===== config.mk =====
export PLATFORM = asap7
export DESIGN_NAME = reaction_ctrl
export DESIGN_NICKNAME = d
export VERILOG_FILES = /design/src/rtl/reaction_pkg.sv /design/src/rtl/lfsr13.sv /design/src/rtl/reaction_ctrl.sv
export SDC_FILE = /design/constraint.sdc
export NUM_CORES = 1
export LEC_CHECK = 0
export ABC_AREA = 1
export BUFFER_PORTS_ARGS = -buffer_cell BUFx2_ASAP7_75t_R
export CORE_UTILIZATION = 58
export CORNER = BC
export CTS_BUF_LIST = BUFx4_ASAP7_75t_R BUFx8_ASAP7_75t_R
export CTS_CLUSTER_SIZE = 20
export DETAILED_ROUTE_END_ITERATION = 6
export PLACE_DENSITY_LB_ADDON = 0.08
export SYNTH_ARGS = -nofsm -noshare
export SYNTH_HDL_FRONTEND = slang
export SYNTH_SLANG_ARGS = --single-unit

===== constraint.sdc =====
# times in ps, capacitances in fF
create_clock -name clk -period 290 [get_ports clk]
set_input_delay 14.5 -clock clk [delete_from_list [all_inputs] [get_ports clk]]
set_output_delay 14.5 -clock clk [all_outputs]
set_load 5 [all_outputs]

===== src/rtl/reaction_pkg.sv =====
// Shared definitions for the reaction-time game controller and its timer.
package reaction_pkg;

  typedef enum logic [2:0] {
    ST_IDLE     = 3'd0,
    ST_WAIT     = 3'd1,
    ST_CLR_CNT1 = 3'd2,
    ST_START    = 3'd3,
    ST_RESULT   = 3'd4,
    ST_CLR_CNT2 = 3'd5,
    ST_FOUL     = 3'd6,
    ST_ILLEGAL  = 3'd7
  } state_e;

  localparam logic [13:0] DELAY_MIN_DEF = 14'd1500;
  localparam int unsigned LFSR_W        = 13;
  localparam logic [12:0] LFSR_SEED_DEF = 13'h1ACE;
  localparam logic [9:0]  REACT_MAX     = 10'd999;

endpackage


===== src/rtl/lfsr13.sv =====
// 13-bit Fibonacci LFSR, x^13+x^4+x^3+x+1, advancing every clock.
module lfsr13
  import reaction_pkg::*;
#(
  parameter logic [LFSR_W-1:0] SEED = LFSR_SEED_DEF
) (
  input  logic              clk,
  input  logic              rst,
  output logic [LFSR_W-1:0] lfsr
);

  logic [LFSR_W-1:0] lfsr_q;
  logic [LFSR_W-1:0] lfsr_d;

  always_comb begin
    lfsr_d = {lfsr_q[LFSR_W-2:0], lfsr_q[12] ^ lfsr_q[3] ^ lfsr_q[2] ^ lfsr_q[0]};
  end

  always_ff @(posedge clk) begin
    if (rst) lfsr_q <= SEED;
    else     lfsr_q <= lfsr_d;
  end

  assign lfsr = lfsr_q;

endmodule


===== src/rtl/reaction_ctrl.sv =====
// Reaction-time game controller: round sequencing, result/best tracking, random delay.
module reaction_ctrl
  import reaction_pkg::*;
#(
  parameter logic [13:0]       DELAY_MIN = DELAY_MIN_DEF,
  parameter logic [LFSR_W-1:0] LFSR_SEED = LFSR_SEED_DEF
) (
  input  logic        clk,
  input  logic        rst,
  input  logic        btn_start,
  input  logic        btn_react,
  input  logic        signal_start,
  input  logic        signal_overflow,
  input  logic        signal_cleared,
  input  logic [9:0]  react_time,
  output logic [2:0]  machine_state,
  output logic [13:0] rand_num,
  output logic        led_go,
  output logic        foul,
  output logic        timeout,
  output logic        result_valid,
  output logic [9:0]  result,
  output logic [9:0]  best
);

  state_e            state_q, state_d;
  logic              start_prev_q, react_prev_q;
  logic              start_press, react_press;
  logic [LFSR_W-1:0] lfsr;
  logic [13:0]       rand_q, rand_d;
  logic [9:0]        result_q, result_d, best_q, best_d;
  logic              led_go_q, led_go_d, foul_q, foul_d;
  logic              timeout_q, timeout_d, valid_q, valid_d;

  lfsr13 #(.SEED(LFSR_SEED)) u_lfsr (
    .clk  (clk),
    .rst  (rst),
    .lfsr (lfsr)
  );

  assign start_press = btn_start & ~start_prev_q;
  assign react_press = btn_react & ~react_prev_q;

  always_comb begin
    state_d   = state_q;
    rand_d    = rand_q;
    result_d  = result_q;
    best_d    = best_q;
    foul_d    = foul_q;
    timeout_d = timeout_q;
    valid_d   = valid_q;
    case (state_q)
      ST_IDLE:     if (start_press) state_d = ST_CLR_CNT1;
      ST_CLR_CNT1: if (signal_cleared) state_d = ST_WAIT;
      ST_WAIT: begin
        if (react_press) begin
          state_d = ST_FOUL;
          foul_d  = 1'b1;
          valid_d = 1'b0;
        end else if (signal_start) begin
          state_d = ST_CLR_CNT2;
        end
      end
      ST_CLR_CNT2: if (signal_cleared) state_d = ST_START;
      ST_START: begin
        if (react_press) begin
          state_d   = ST_RESULT;
          result_d  = react_time;
          valid_d   = 1'b1;
          timeout_d = 1'b0;
          if (react_time < best_q) best_d = react_time;
        end else if (signal_overflow) begin
          state_d   = ST_RESULT;
          result_d  = REACT_MAX;
          timeout_d = 1'b1;
          valid_d   = 1'b0;
        end
      end
      ST_RESULT, ST_FOUL: if (start_press) state_d = ST_CLR_CNT1;
      default:     state_d = ST_IDLE;
    endcase
    // Every entry into CLR_CNT1 comes from IDLE/RESULT/FOUL, so status clears here too.
    if (state_d == ST_CLR_CNT1 && state_q != ST_CLR_CNT1) begin
      rand_d    = {1'b0, lfsr} + DELAY_MIN;
      foul_d    = 1'b0;
      timeout_d = 1'b0;
      valid_d   = 1'b0;
    end
    led_go_d = (state_d == ST_START);
  end

  always_ff @(posedge clk) begin
    if (rst) begin
      state_q      <= ST_IDLE;
      start_prev_q <= 1'b1;
      react_prev_q <= 1'b1;
      rand_q       <= '0;
      result_q     <= '0;
      best_q       <= REACT_MAX;
      led_go_q     <= 1'b0;
      foul_q       <= 1'b0;
      timeout_q    <= 1'b0;
      valid_q      <= 1'b0;
    end else begin
      state_q      <= state_d;
      start_prev_q <= btn_start;
      react_prev_q <= btn_react;
      rand_q       <= rand_d;
      result_q     <= result_d;
      best_q       <= best_d;
      led_go_q     <= led_go_d;
      foul_q       <= foul_d;
      timeout_q    <= timeout_d;
      valid_q      <= valid_d;
    end
  end

  assign machine_state = state_q;
  assign rand_num      = rand_q;
  assign led_go        = led_go_q;
  assign foul          = foul_q;
  assign timeout       = timeout_q;
  assign result_valid  = valid_q;
  assign result        = result_q;
  assign best          = best_q;

endmodule


# Yosys cells after proc, flatten, opt, wreduce, memory -nomap -nowiden
# Index checks and enable logic that the tools add are counted.
[word_totals]
register_bits = 56
elab_cells = 57
output_inout_bits = 41
[classes]
addsub = 1
n_reduce_logical = 10
bitwise_logic = 7
magnitude_cmp = 1
muxes = 16
n_eq_ne = 11
[op_table]
columns = ["op", "count"]
rows = [
  ["$mux 3", 7],
  ["$mux 10", 2],
  ["$pmux 3 s5", 1],
  ["$add 13x11->14 const B", 1],
  ["$eq 3x2->1 const B", 4],
  ["$lt 10x10->1", 1],
  ["$eq 3x3->1 const B", 3],
  ["$reduce_and 3->1", 2],
  ["$mux 1", 5],
  ["$reduce_and 2->1", 2],
  ["$reduce_bool 2->1", 2],
  ["$eq 3x1->1 const B", 1],
  ["$logic_not 3->1", 1],
  ["$ne 3x2->1 const B", 1],
  ["$ne 3x3->1 const B", 1],
  ["$reduce_or 3->1", 1],
  ["$xor 1x1->1", 3],
  ["$and 1x1->1", 2],
  ["$ne 2x2->1 const B", 1],
  ["$not 1->1", 2],
  ["$pmux 1 s2", 1],
  ["$reduce_or 2->1", 1],
  ["$logic_and 1x1->1", 1],
]

# Depth between registers and ports, before layout
# Gate-level depths: netlist (run 1).
[depth]
ltp_word = 7
depth_mapped = 11
depth_no_buf = 11

# Hierarchy
# From an unflattened synthesis (run 1), not the netlist that was laid out.
[hier_totals]
cells_unflattened = 359
area_unflattened_um2 = 44.236
[modules_own_cells]
columns = ["module", "seq_area_each_um2", "n_inst", "area_per_inst_um2", "cells_each"]
rows = [
  ["reaction_ctrl", 12.539, 1, 36.785, 300],
  ["lfsr13", 3.791, 1, 7.450, 59],
]

# Least setup slack after synthesis (run 1)
# Ideal clock, no wire load.
[synth_timing]
path_kind = "reg2reg"
start = "reg state_q[1], in the netlist machine_state[1]"
end = "reg rand_q[2], in the netlist rand_num[2]"
stages_incl_launch_ff = 12
setup_slack_ps = 66.9
required_time_ps = 275.2
period_less_slack_ps = 223.1
t_arrival_ps = 208.3
cell_sequence = "DFFHQNx1 -> INVx4 -> NAND2x2 -> NOR2x2 -> NAND2x1 -> INVx1 -> NOR2x1 -> NAND3x1 -> NOR2x2 -> BUFx12f -> NOR2x1 -> AOI21x1"
[synth_between]
elab_chain_len = 5
[synth_rtl]
columns = ["element", "line", "source"]
rows = [
  ["start: declaration", "reaction_ctrl.sv:26", "state_e state_q, state_d;"],
  ["start signal: assignment", "reaction_ctrl.sv:105", "state_q <= state_d;"],
  ["$eq 3x3->1 (tied with other cells)", "reaction_ctrl.sv:52", "case (state_q)"],
  ["$reduce_or 3->1 (no line) (tied with other cells)", "--", ""],
  ["$pmux 3 s5", "reaction_ctrl.sv:52", ""],
  ["$eq 3x2->1", "reaction_ctrl.sv:83", "if (state_d == ST_CLR_CNT1 && state_q != ST_CLR_CNT1) begin"],
  ["$logic_and 1x1->1 (*)", "reaction_ctrl.sv:83", ""],
  ["end signal: assignment", "reaction_ctrl.sv:108", "rand_q <= rand_d;"],
  ["end: declaration", "reaction_ctrl.sv:30", "logic [13:0] rand_q, rand_d;"],
]
# Mark *: on every way between the ends. The rest lies on a longest branch, timed or not.
# A chain may end at the register's enable or synchronous reset.

# Worst setup path after layout (run 1)
[layout_timing]
start = "reg state_q[1], in the netlist machine_state[1]"
end = "reg rand_q[7], in the netlist rand_num[7]"
# Same word-level chain as after synthesis.

==> impl_metrics.json, run 1 <==
{
  "crit_buf_inv": 2,
  "fin_nets": 437,
  "setup_violations": 0,
  "powerDensity_mw_per_mm2": 13220,
  "synth.distinct_cells": 26,
  "clkLatencyLatePin_ps": 45,
  "fin_crit_sh_pct": 87.12,
  "status": "completed",
  "slowest_delay_ps": 56,
  "cts_tree": "done",
  "drt_iter0_markers": 31,
  "cp_top_family": "simple AND/OR/NAND/NOR gates",
  "fin_setup_tns_ps": 0,
  "numCtsBuffers": 5,
  "drv_cap": 0,
  "finalPower_uw": 671.4,
  "fin_ws_ps": 37.36,
  "worstSetupEndpointType": "flop",
  "route.vias.total": 2851,
  "tightest_slew_ps": 84.42,
  "seq_power_share_pct": 50.0,
  "synth_top_area_share_pct": 37.98,
  "grt_pass1_wl_um": 1220,
  "path_clk_slew_ps": 23,
  "p_sw_share_pct": 34.58,
  "ys.flop_type": "DFFHQNx1",
  "path_cells": "INVx4, NAND2x2, NOR2x2, NAND2x1, AND2x2, NAND2x1, NAND2x2, NOR2x2, INVx3, NAND2x1, AOI21x1",
  "areaGrowthSynthToFinish_pct": 18.14,
  "switchingPower_uw": 232.2,
  "grt_usage_pct": 8.312,
  "async_flop_share_pct": 0,
  "first_pass_iters": 3,
  "rsz0062_at_grt": "false",
  "p_leak_uw": 0.03117,
  "fillerInstances": 413,
  "avgRoutedWirePerCell_um": 1.493,
  "rrSetupSlack_ps": 37,
  "p_int_uw": 439.2,
  "grt_max_degree": 23,
  "drt_wl_total_um": 721,
  "fin_crit_ps": 252.6,
  "cts_sinks": 56,
  "slowest_stage": "DFFHQNx1",
  "postRouteAntennaNets": 0,
  "portBuffers": 57,
  "fmax_ghz": 3.958,
  "cts_root_buf": "BUFx4",
  "cp-start-kind": "flop",
  "place.gp.congestion": 0.5201,
  "min_from": "react_time[8]",
  "ys_top_cells_by_count": "INVx1 (61), DFFHQNx1 (56), NAND2x1 (50), AOI21x1 (31), NOR2x1 (31)",
  "ctsResizeCount": 0,
  "synth_area_leader_cell": "DFFHQNx1",
  "synth_seq_cells": 56,
  "p_comb_share_pct": 28.6,
  "worst_hold_path_type": "in -> reg",
  "htree_num_levels": 2,
  "ios": 58,
  "min_to": "result[8]",
  "dieArea_um2": 112.6,
  "arrival_ps": 287,
  "dp_hpwl_um": 533.8,
  "diodes": 0,
  "die_h_um": 10.61,
  "placementRows": 31,
  "core_um2": 71.41,
  "vdd_drop_max_mv": 4.123,
  "synth.area.top_cells": "DFFHQNx1 (38%), NAND2x1 (10%), AOI21x1 (8.4%)",
  "dr_wl_m3_um": 314,
  "place_ws_ps": 41.95,
  "syn_area_per_cell_um2": 0.1272,
  "required_ps": 324,
  "clk_path_buf_depth": 2,
  "drc": 0,
  "ys_seq_area_share_pct": 37.98,
  "ys_warn_count": 1,
  "floorplan.initialDensity_pct": 60.21,
  "m4_length_um": 72,
  "hold_viol_final": 0,
  "yosysMostFrequentCell": "INVx1",
  "reg2reg_depth": 11,
  "vias_per_cell": 5.903,
  "timing.hold.ws_ps": 0.7514,
  "grt-ovfl-total": 0,
  "grt_pass1_vias": 2788,
  "cp_max_fo": 19,
  "wl_m2_um": 305,
  "skew_ps": 2.921,
  "synthesis.nets": 355,
  "chipWidth_um": 10.61,
  "syn_area_um2": 43.00,
  "drive_gt1_share_pct": 34.20,
  "final_core_util_pct": 71.13,
  "clock_power_share_pct": 21.5,
  "cp_common_cell": "NAND2x1",
  "slew_violations": 0,
  "slew_headroom_pct": 73.62,
  "postCtsSetupBuffers": 0,
  "synthCells": 338,
  "hold_depth": 4,
  "crit_type": "reg -> reg",
  "rr_endpoint": "rand_num[7]",
  "rr_startpoint": "machine_state[1]"
}
## power by group through the flow
stage | Sequential, µW | Clock (µW) | Combinational (µW)
after global placement | 347 | 0 | 184
after global routing | 337 | 153 | 201
after detailed placement | 348 | 0 | 185
after floorplan | 344 | 0 | 159
after CTS | 336 | 145 | 193
final | 336 | 144 | 192
## cell type report
class	instances	area, µm²	share of cell area, %
Tap cell	62	1.808	3.559
Timing Repair Buffer	87	6.401	12.60
Multi-Input combinational cell	204	22.51	44.32
Clock inverter	3	0.2187	0.4305
Sequential cell	56	16.33	32.15
Inverter	66	3.018	5.941
Clock buffer	5	0.5103	1.005
## worst reg2reg max path, stage delays in order, from the launching register on
cell and delay [ps]:
DFFHQNx1 56, INVx4 12, NAND2x2 15, NOR2x2 16
NAND2x1 17, AND2x2 17, NAND2x1 11, NAND2x2 14
NOR2x2 33, INVx3 31, NAND2x1 12, AOI21x1 10
## state kept, by name, indices dropped and copies added, names as in the netlist
register / count
led_go: 1
react_prev_q: 1
foul: 1
u_lfsr.lfsr: 13
result_valid: 1
rand_num: 14
machine_state: 3
start_prev_q: 1
result: 10
best: 10
timeout: 1
## through the flow
step,area (µm²),cells
after floorplan,43.00,338
after global placement,48.17,449
after detailed placement,48.17,449
after CTS,50.72,482
after global routing,50.80,483
final,50.80,483
## worst max path at each step
stage / from / end / slack (ps) / depth (start not counted)
2_1_floorplan: machine_state[1] / rand_num[2] / 67 / 11
3_3_place_gp: machine_state[1] / rand_num[11] / 46 / 11
3_5_place_dp: machine_state[1] / rand_num[11] / 42 / 11
4_1_cts: machine_state[1] / rand_num[4] / 39 / 11
5_1_grt: machine_state[1] / rand_num[8] / 27 / 11
6_report: machine_state[1] / rand_num[7] / 37 / 11
## per-layer routing
layer | vias to the layer above | track usage (%) | share of wire [%]
M7 | - | 0 | 0
M6 | 0 | 0 | 0
M5 | 0 | 2.605 | 3.9
M4 | 31 | 3.266 | 10
M3 | 145 | 15.54 | 44
M2 | 1474 | 19.28 | 42
M1 | 1201 | - | -
## cells by family (layout without fill, tap and decap cells)
| family | Yosys count | in the layout | share of synthesized area [%] |
|---|---|---|---|
| and+or+nand+nor | 114 | 114 | 25.16 |
| DFF | 56 | 56 | 37.98 |
| buffers and inverters | 78 | 161 | 9.664 |
| xor gates and xnor gates | 16 | 16 | 5.968 |
| adders and majority gates | 1 | 1 | 0.3052 |
| AOI/OAI and AO/OA | 73 | 73 | 20.92 |
## layout by cell type (no fill, tap or decap), drive strengths merged, types with 4 or more instances in the layout
| cell | instances |
|---|---|
| DFFHQN | 56 |
| OAI21 | 22 |
| OR2 | 4 |
| AND2 | 14 |
| XOR2 | 14 |
| AO21 | 7 |
| NAND2 | 52 |
| AOI221 | 8 |
| INV | 69 |
| NAND3 | 6 |
| BUF | 92 |
| NOR2 | 34 |
| AND3 | 4 |
| AOI21 | 31 |
## timing repair
item / 4_1_cts / 5_1_grt
endpoints found under the hold margin: 31 / 1
endpoints found under the setup margin: 0 / 0
hold buffers: 25 / 1
Power figures use the tool's default switching activity.
==> inputs of run 2 (changes only) <==
--- a/config.mk
+++ b/config.mk
@@ -7,7 +7,7 @@
 export LEC_CHECK = 0
 export ABC_AREA = 1
 export BUFFER_PORTS_ARGS = -buffer_cell BUFx2_ASAP7_75t_R
-export CORE_UTILIZATION = 58
+export CORE_UTILIZATION = 53
 export CORNER = BC
 export CTS_BUF_LIST = BUFx4_ASAP7_75t_R BUFx8_ASAP7_75t_R
 export CTS_CLUSTER_SIZE = 20
==> constraint.sdc (replaced) <==
# times in ps, capacitances in fF
create_clock -name clk -period 224 [get_ports clk]
set_input_delay 11.2 -clock clk [delete_from_list [all_inputs] [get_ports clk]]
set_output_delay 11.2 -clock clk [all_outputs]
set_load 5 [all_outputs]
==> impl_metrics.json, run 2 (synthesis results as in run 1) <==
{
  "avgRoutedWirePerCell_um": 1.460,
  "diodes": 0,
  "skew_ps": 3.397,
  "core_um2": 79.87,
  "cts_tree": "done",
  "stdcell_count": 504,
  "use_m3_pct": 14.70,
  "vias_per_cell": 5.802,
  "die_h_um": 11.01,
  "fin_nets": 454,
  "drt_iter0_markers": 36,
  "grt_usage_pct": 7.805,
  "path_clk_slew_ps": 23,
  "drc": 0,
  "placementRows": 33,
  "crit_type": "reg -> reg",
  "powerDensity_mw_per_mm2": 17170,
  "status": "completed",
  "drive_gt1_share_pct": 36.99,
  "m4_length_um": 52,
  "drt_wl_total_um": 736,
  "clkLatencyLatePin_ps": 45,
  "grt_pass1_vias": 2884,
  "grt_pass1_wl_um": 1253,
  "fmax_ghz": 4.621,
  "drv_cap": 0,
  "place.gp.congestion": 0.5308,
  "fin_crit_ps": 216.4,
  "route.vias.total": 2924,
  "setup_violations": 0,
  "place_ws_ps": -3.547,
  "required_ps": 262,
  "largest_reg_flops": 14,
  "arrival_ps": 254,
  "areaGrowthSynthToFinish_pct": 21.94,
  "vdd_drop_max_mv": 5.980,
  "ios": 58,
  "dr_wl_m3_um": 336,
  "slew_headroom_pct": 80.02,
  "finalPower_uw": 900.2,
  "grt_max_degree": 21,
  "fin_crit_sh_pct": 96.60,
  "postRouteAntennaNets": 0,
  "worst_hold_path_type": "in -> reg",
  "fin_ws_ps": 7.611,
  "fin_setup_tns_ps": 0,
  "grt_use_m2_pct": 18.41,
  "portBuffers": 57,
  "use_m4_pct": 2.412,
  "final_common_cell": "BUFx2",
  "dieArea_um2": 121.1,
  "worstSetupEndpointType": "flop",
  "cts_sinks": 56,
  "floorplan.initialDensity_pct": 53.83,
  "slew_violations": 0,
  "first_pass_iters": 2,
  "rsz0062_at_grt": "true",
  "clk_path_buf_depth": 2,
  "chipWidth_um": 11.01,
  "dp_hpwl_um": 565.6,
  "busiest_layer": "M2",
  "p_leak_uw": 0.03263,
  "tightest_slew_ps": 63.93,
  "timing.hold.ws_ps": 0.2581,
  "cts_root_buf": "BUFx4",
  "numCtsBuffers": 5,
  "cp-start-kind": "flop",
  "wl_m2_um": 317,
  "cp_max_fo": 8,
  "final_cell_mix": "BUFx2 (87), INVx1 (61), DFFHQNx1 (55)",
  "htree_num_levels": 2,
  "hold_viol_final": 0,
  "dp.cells": 462,
  "grt-ovfl-total": 0
}
-- run 2: cell types whose count changed in the layout (fill, tap and decap cells not counted), sizes merged --
cell / previous run / this run
INV: 69 / 68
BUF: 92 / 110
-- run 2: metrics by stage --
step                util (%)  instance area (µm²)
global route           65.64                52.43
finish                 65.64                52.43
floorplan                  -                43.00
global placement       61.45                49.08
CTS                    65.12                52.01
detailed placement     61.45                49.08
-- run 2: metal layers --
metal	vias up	share of wire, %
M2	1541	43
M3	113	46
M6	0	0
M1	1235	-
M4	35	7.1
M7	-	0
M5	0	4.1
-- run 2: layout make-up --
cell class | instances | area, µm²
inverters | 66 | 3.018
flip-flops and latches | 56 | 16.34
fillers | 467 | 27.44
repair buffers | 104 | 7.829
multi-input cells | 204 | 22.51
well taps | 66 | 1.925
clock buffers | 6 | 0.6124
clock inverters | 2 | 0.1895
-- run 2: power breakdown --
part	total [µW]	internal (µW)	switching, µW
combinational	269	107	161
sequential	433	415	17.7
clock	199	71.6	127
-- run 2: timing repair --
action | in CTS | in global routing
resized for setup | 1 | 0
endpoints found under the setup margin | 3 | 9
hold buffers | 29 | 1
setup buffers | 0 | 4
pin swaps | 0 | 1
endpoints found under the hold margin | 30 | 1
-- run 2: critical path: stages, from the launching register on --
cell      delay, ps
DFFHQNx2         55
BUFx3            21
NOR2x2           12
NAND2x1           9
INVx1            10
NOR2x1           13
NAND3x1          20
NOR2x2           20
BUFx3            21
OAI21x1           7
INVx1             9
NOR2x1            8
-- run 2: path summary, 6_finish.rpt --
path	startpoint	to	slack, ps	cells after the start
setup / recovery	machine_state[0]	rand_num[13]	8	11
hold reg to reg	u_lfsr.lfsr[1]	u_lfsr.lfsr[2]	34	1
setup reg to reg	machine_state[0]	rand_num[13]	8	11
hold / removal	react_time[2]	result[2]	0.3	4
==> inputs of run 3 (changes only) <==
--- a/config.mk
+++ b/config.mk
@@ -13,6 +13,7 @@
 export CTS_CLUSTER_SIZE = 20
 export DETAILED_ROUTE_END_ITERATION = 6
 export PLACE_DENSITY_LB_ADDON = 0.08
+export REMOVE_ABC_BUFFERS = 1
 export SYNTH_ARGS = -nofsm -noshare
 export SYNTH_HDL_FRONTEND = slang
 export SYNTH_SLANG_ARGS = --single-unit
==> impl_metrics.json, run 3 (synthesis results as in run 1) <==
{
  "status": "completed",
  "portBuffers": 57,
  "dp_hpwl_um": 555.2,
  "ios": 58,
  "final_cell_mix": "BUFx2 (85), INVx1 (61), DFFHQNx1 (56)",
  "diodes": 0,
  "drc": 0,
  "place.gp.congestion": 0.5471,
  "stdcell_count": 496,
  "postRouteAntennaNets": 0,
  "arrival_ps": 254,
  "grt_usage_pct": 7.716,
  "use_m3_pct": 15.74,
  "fin_setup_tns_ps": 0,
  "cts_sinks": 56,
  "path_clk_slew_ps": 24,
  "rsz0062_at_grt": "false",
  "drt_wl_total_um": 717,
  "slew_headroom_pct": 70.06,
  "skew_ps": 2.962,
  "clk_path_buf_depth": 2,
  "fin_nets": 446,
  "ctsResizeCount": 0,
  "placementRows": 33,
  "required_ps": 262,
  "die_h_um": 11.01,
  "hold_viol_final": 0,
  "grt-ovfl-total": 0,
  "chipWidth_um": 11.01,
  "worst_hold_path_type": "in -> reg",
  "fin_crit_ps": 216.2,
  "fmax_ghz": 4.626,
  "drv_cap": 0,
  "clkLatencyLatePin_ps": 45,
  "fin_ws_ps": 7.810,
  "powerDensity_mw_per_mm2": 17200,
  "grt_use_m2_pct": 16.54,
  "cp-start-kind": "flop",
  "tightest_slew_ps": 95.81,
  "worstSetupEndpointType": "flop",
  "dieArea_um2": 121.1,
  "final_common_cell": "BUFx2",
  "first_pass_iters": 4,
  "busiest_layer": "M2",
  "core_um2": 79.87,
  "setup_violations": 0,
  "grt_pass1_vias": 2923,
  "slowest_stage": "DFFHQNx1",
  "floorplan.initialDensity_pct": 53.83,
  "drive_gt1_share_pct": 35.58,
  "place_ws_ps": 4.316,
  "avgRoutedWirePerCell_um": 1.446,
  "htree_num_levels": 2,
  "cts_tree": "done",
  "crit_buf_inv": 3,
  "grt_max_degree": 22,
  "route.vias.total": 2851,
  "grt_pass1_wl_um": 1238,
  "numCtsBuffers": 5,
  "slew_violations": 0,
  "p_leak_uw": 0.03220,
  "cp_max_fo": 9,
  "vdd_drop_max_mv": 4.904,
  "dp.cells": 459,
  "finalPower_uw": 893.0,
  "slowest_delay_ps": 48,
  "drt_iter0_markers": 75,
  "use_m4_pct": 2.479,
  "fin_crit_sh_pct": 96.51,
  "crit_type": "reg -> reg",
  "largest_reg_flops": 14,
  "vias_per_cell": 5.748,
  "path_cells": "INVx4, NAND2x2, NOR2x2, NAND2x1, INVx1, NOR2x1, NAND3x1, NOR2x2, BUFx6f, AO21x1, NOR2x1",
  "cts_root_buf": "BUFx4",
  "cp_top_family": "simple AND/OR/NAND/NOR gates",
  "areaGrowthSynthToFinish_pct": 20.75
}
## run 3: changes by cell type in the layout (fill, tap and decap cells not counted), sizes merged
cell,change
BUF,-8
## run 3: worst reg2reg max path, stage delays in order, from the launching register on
cell and delay [ps]:
DFFHQNx1 48, INVx4 12, NAND2x2 12, NOR2x2 15, NAND2x1 11, INVx1 11, NOR2x1 14, NAND3x1 20
NOR2x2 20, BUFx6f 20, AO21x1 20, NOR2x1 8
## run 3: final timing paths
check	from	to	slack [ps]	cells past startpoint
hold / removal	react_time[5]	result[5]	0.6	4
setup reg to reg	machine_state[1]	rand_num[0]	8	11
setup / recovery	machine_state[1]	rand_num[0]	8	11
hold reg to reg	u_lfsr.lfsr[5]	u_lfsr.lfsr[6]	35	1
## run 3: final cells by class
class                           instances  area (µm²)
Fill cell                             476       27.95
Multi-Input combinational cell        204       22.51
Sequential cell                        56       16.33
Timing Repair Buffer                   96       7.334
Inverter                               66       3.018
Tap cell                               66       1.925
Clock buffer                            6      0.6124
Clock inverter                          2      0.1895
## run 3: per-stage QoR
| step | area [µm²] | util [%] | hold WS (ps) |
|---|---|---|---|
| floorplan | 41.86 | - | 5.934 |
| global placement | 48.99 | 61.34 | 27.72 |
| detailed placement | 48.99 | 61.34 | 27.98 |
| CTS | 51.83 | 64.90 | 0.4156 |
| global route | 51.92 | 65.01 | 0.9916 |
| finish | 51.92 | 65.01 | 0.5617 |
## run 3: timing repair
item	in CTS	in global routing
hold endpoints to repair	27	0
setup endpoints to repair	0	3
setup buffers	0	1
hold buffers	28	0
## run 3: routing by layer
layer	vias up	wire length, µm
M7	-	0
M6	0	0
M5	0	32
M4	35	53
M3	113	337
M2	1484	294
M1	1219	-
## run 3: where the power goes
group | switching (µW) | total, µW | internal (µW)
sequential | 18.2 | 433 | 415
clock | 126 | 197 | 71.5
combinational | 159 | 263 | 104
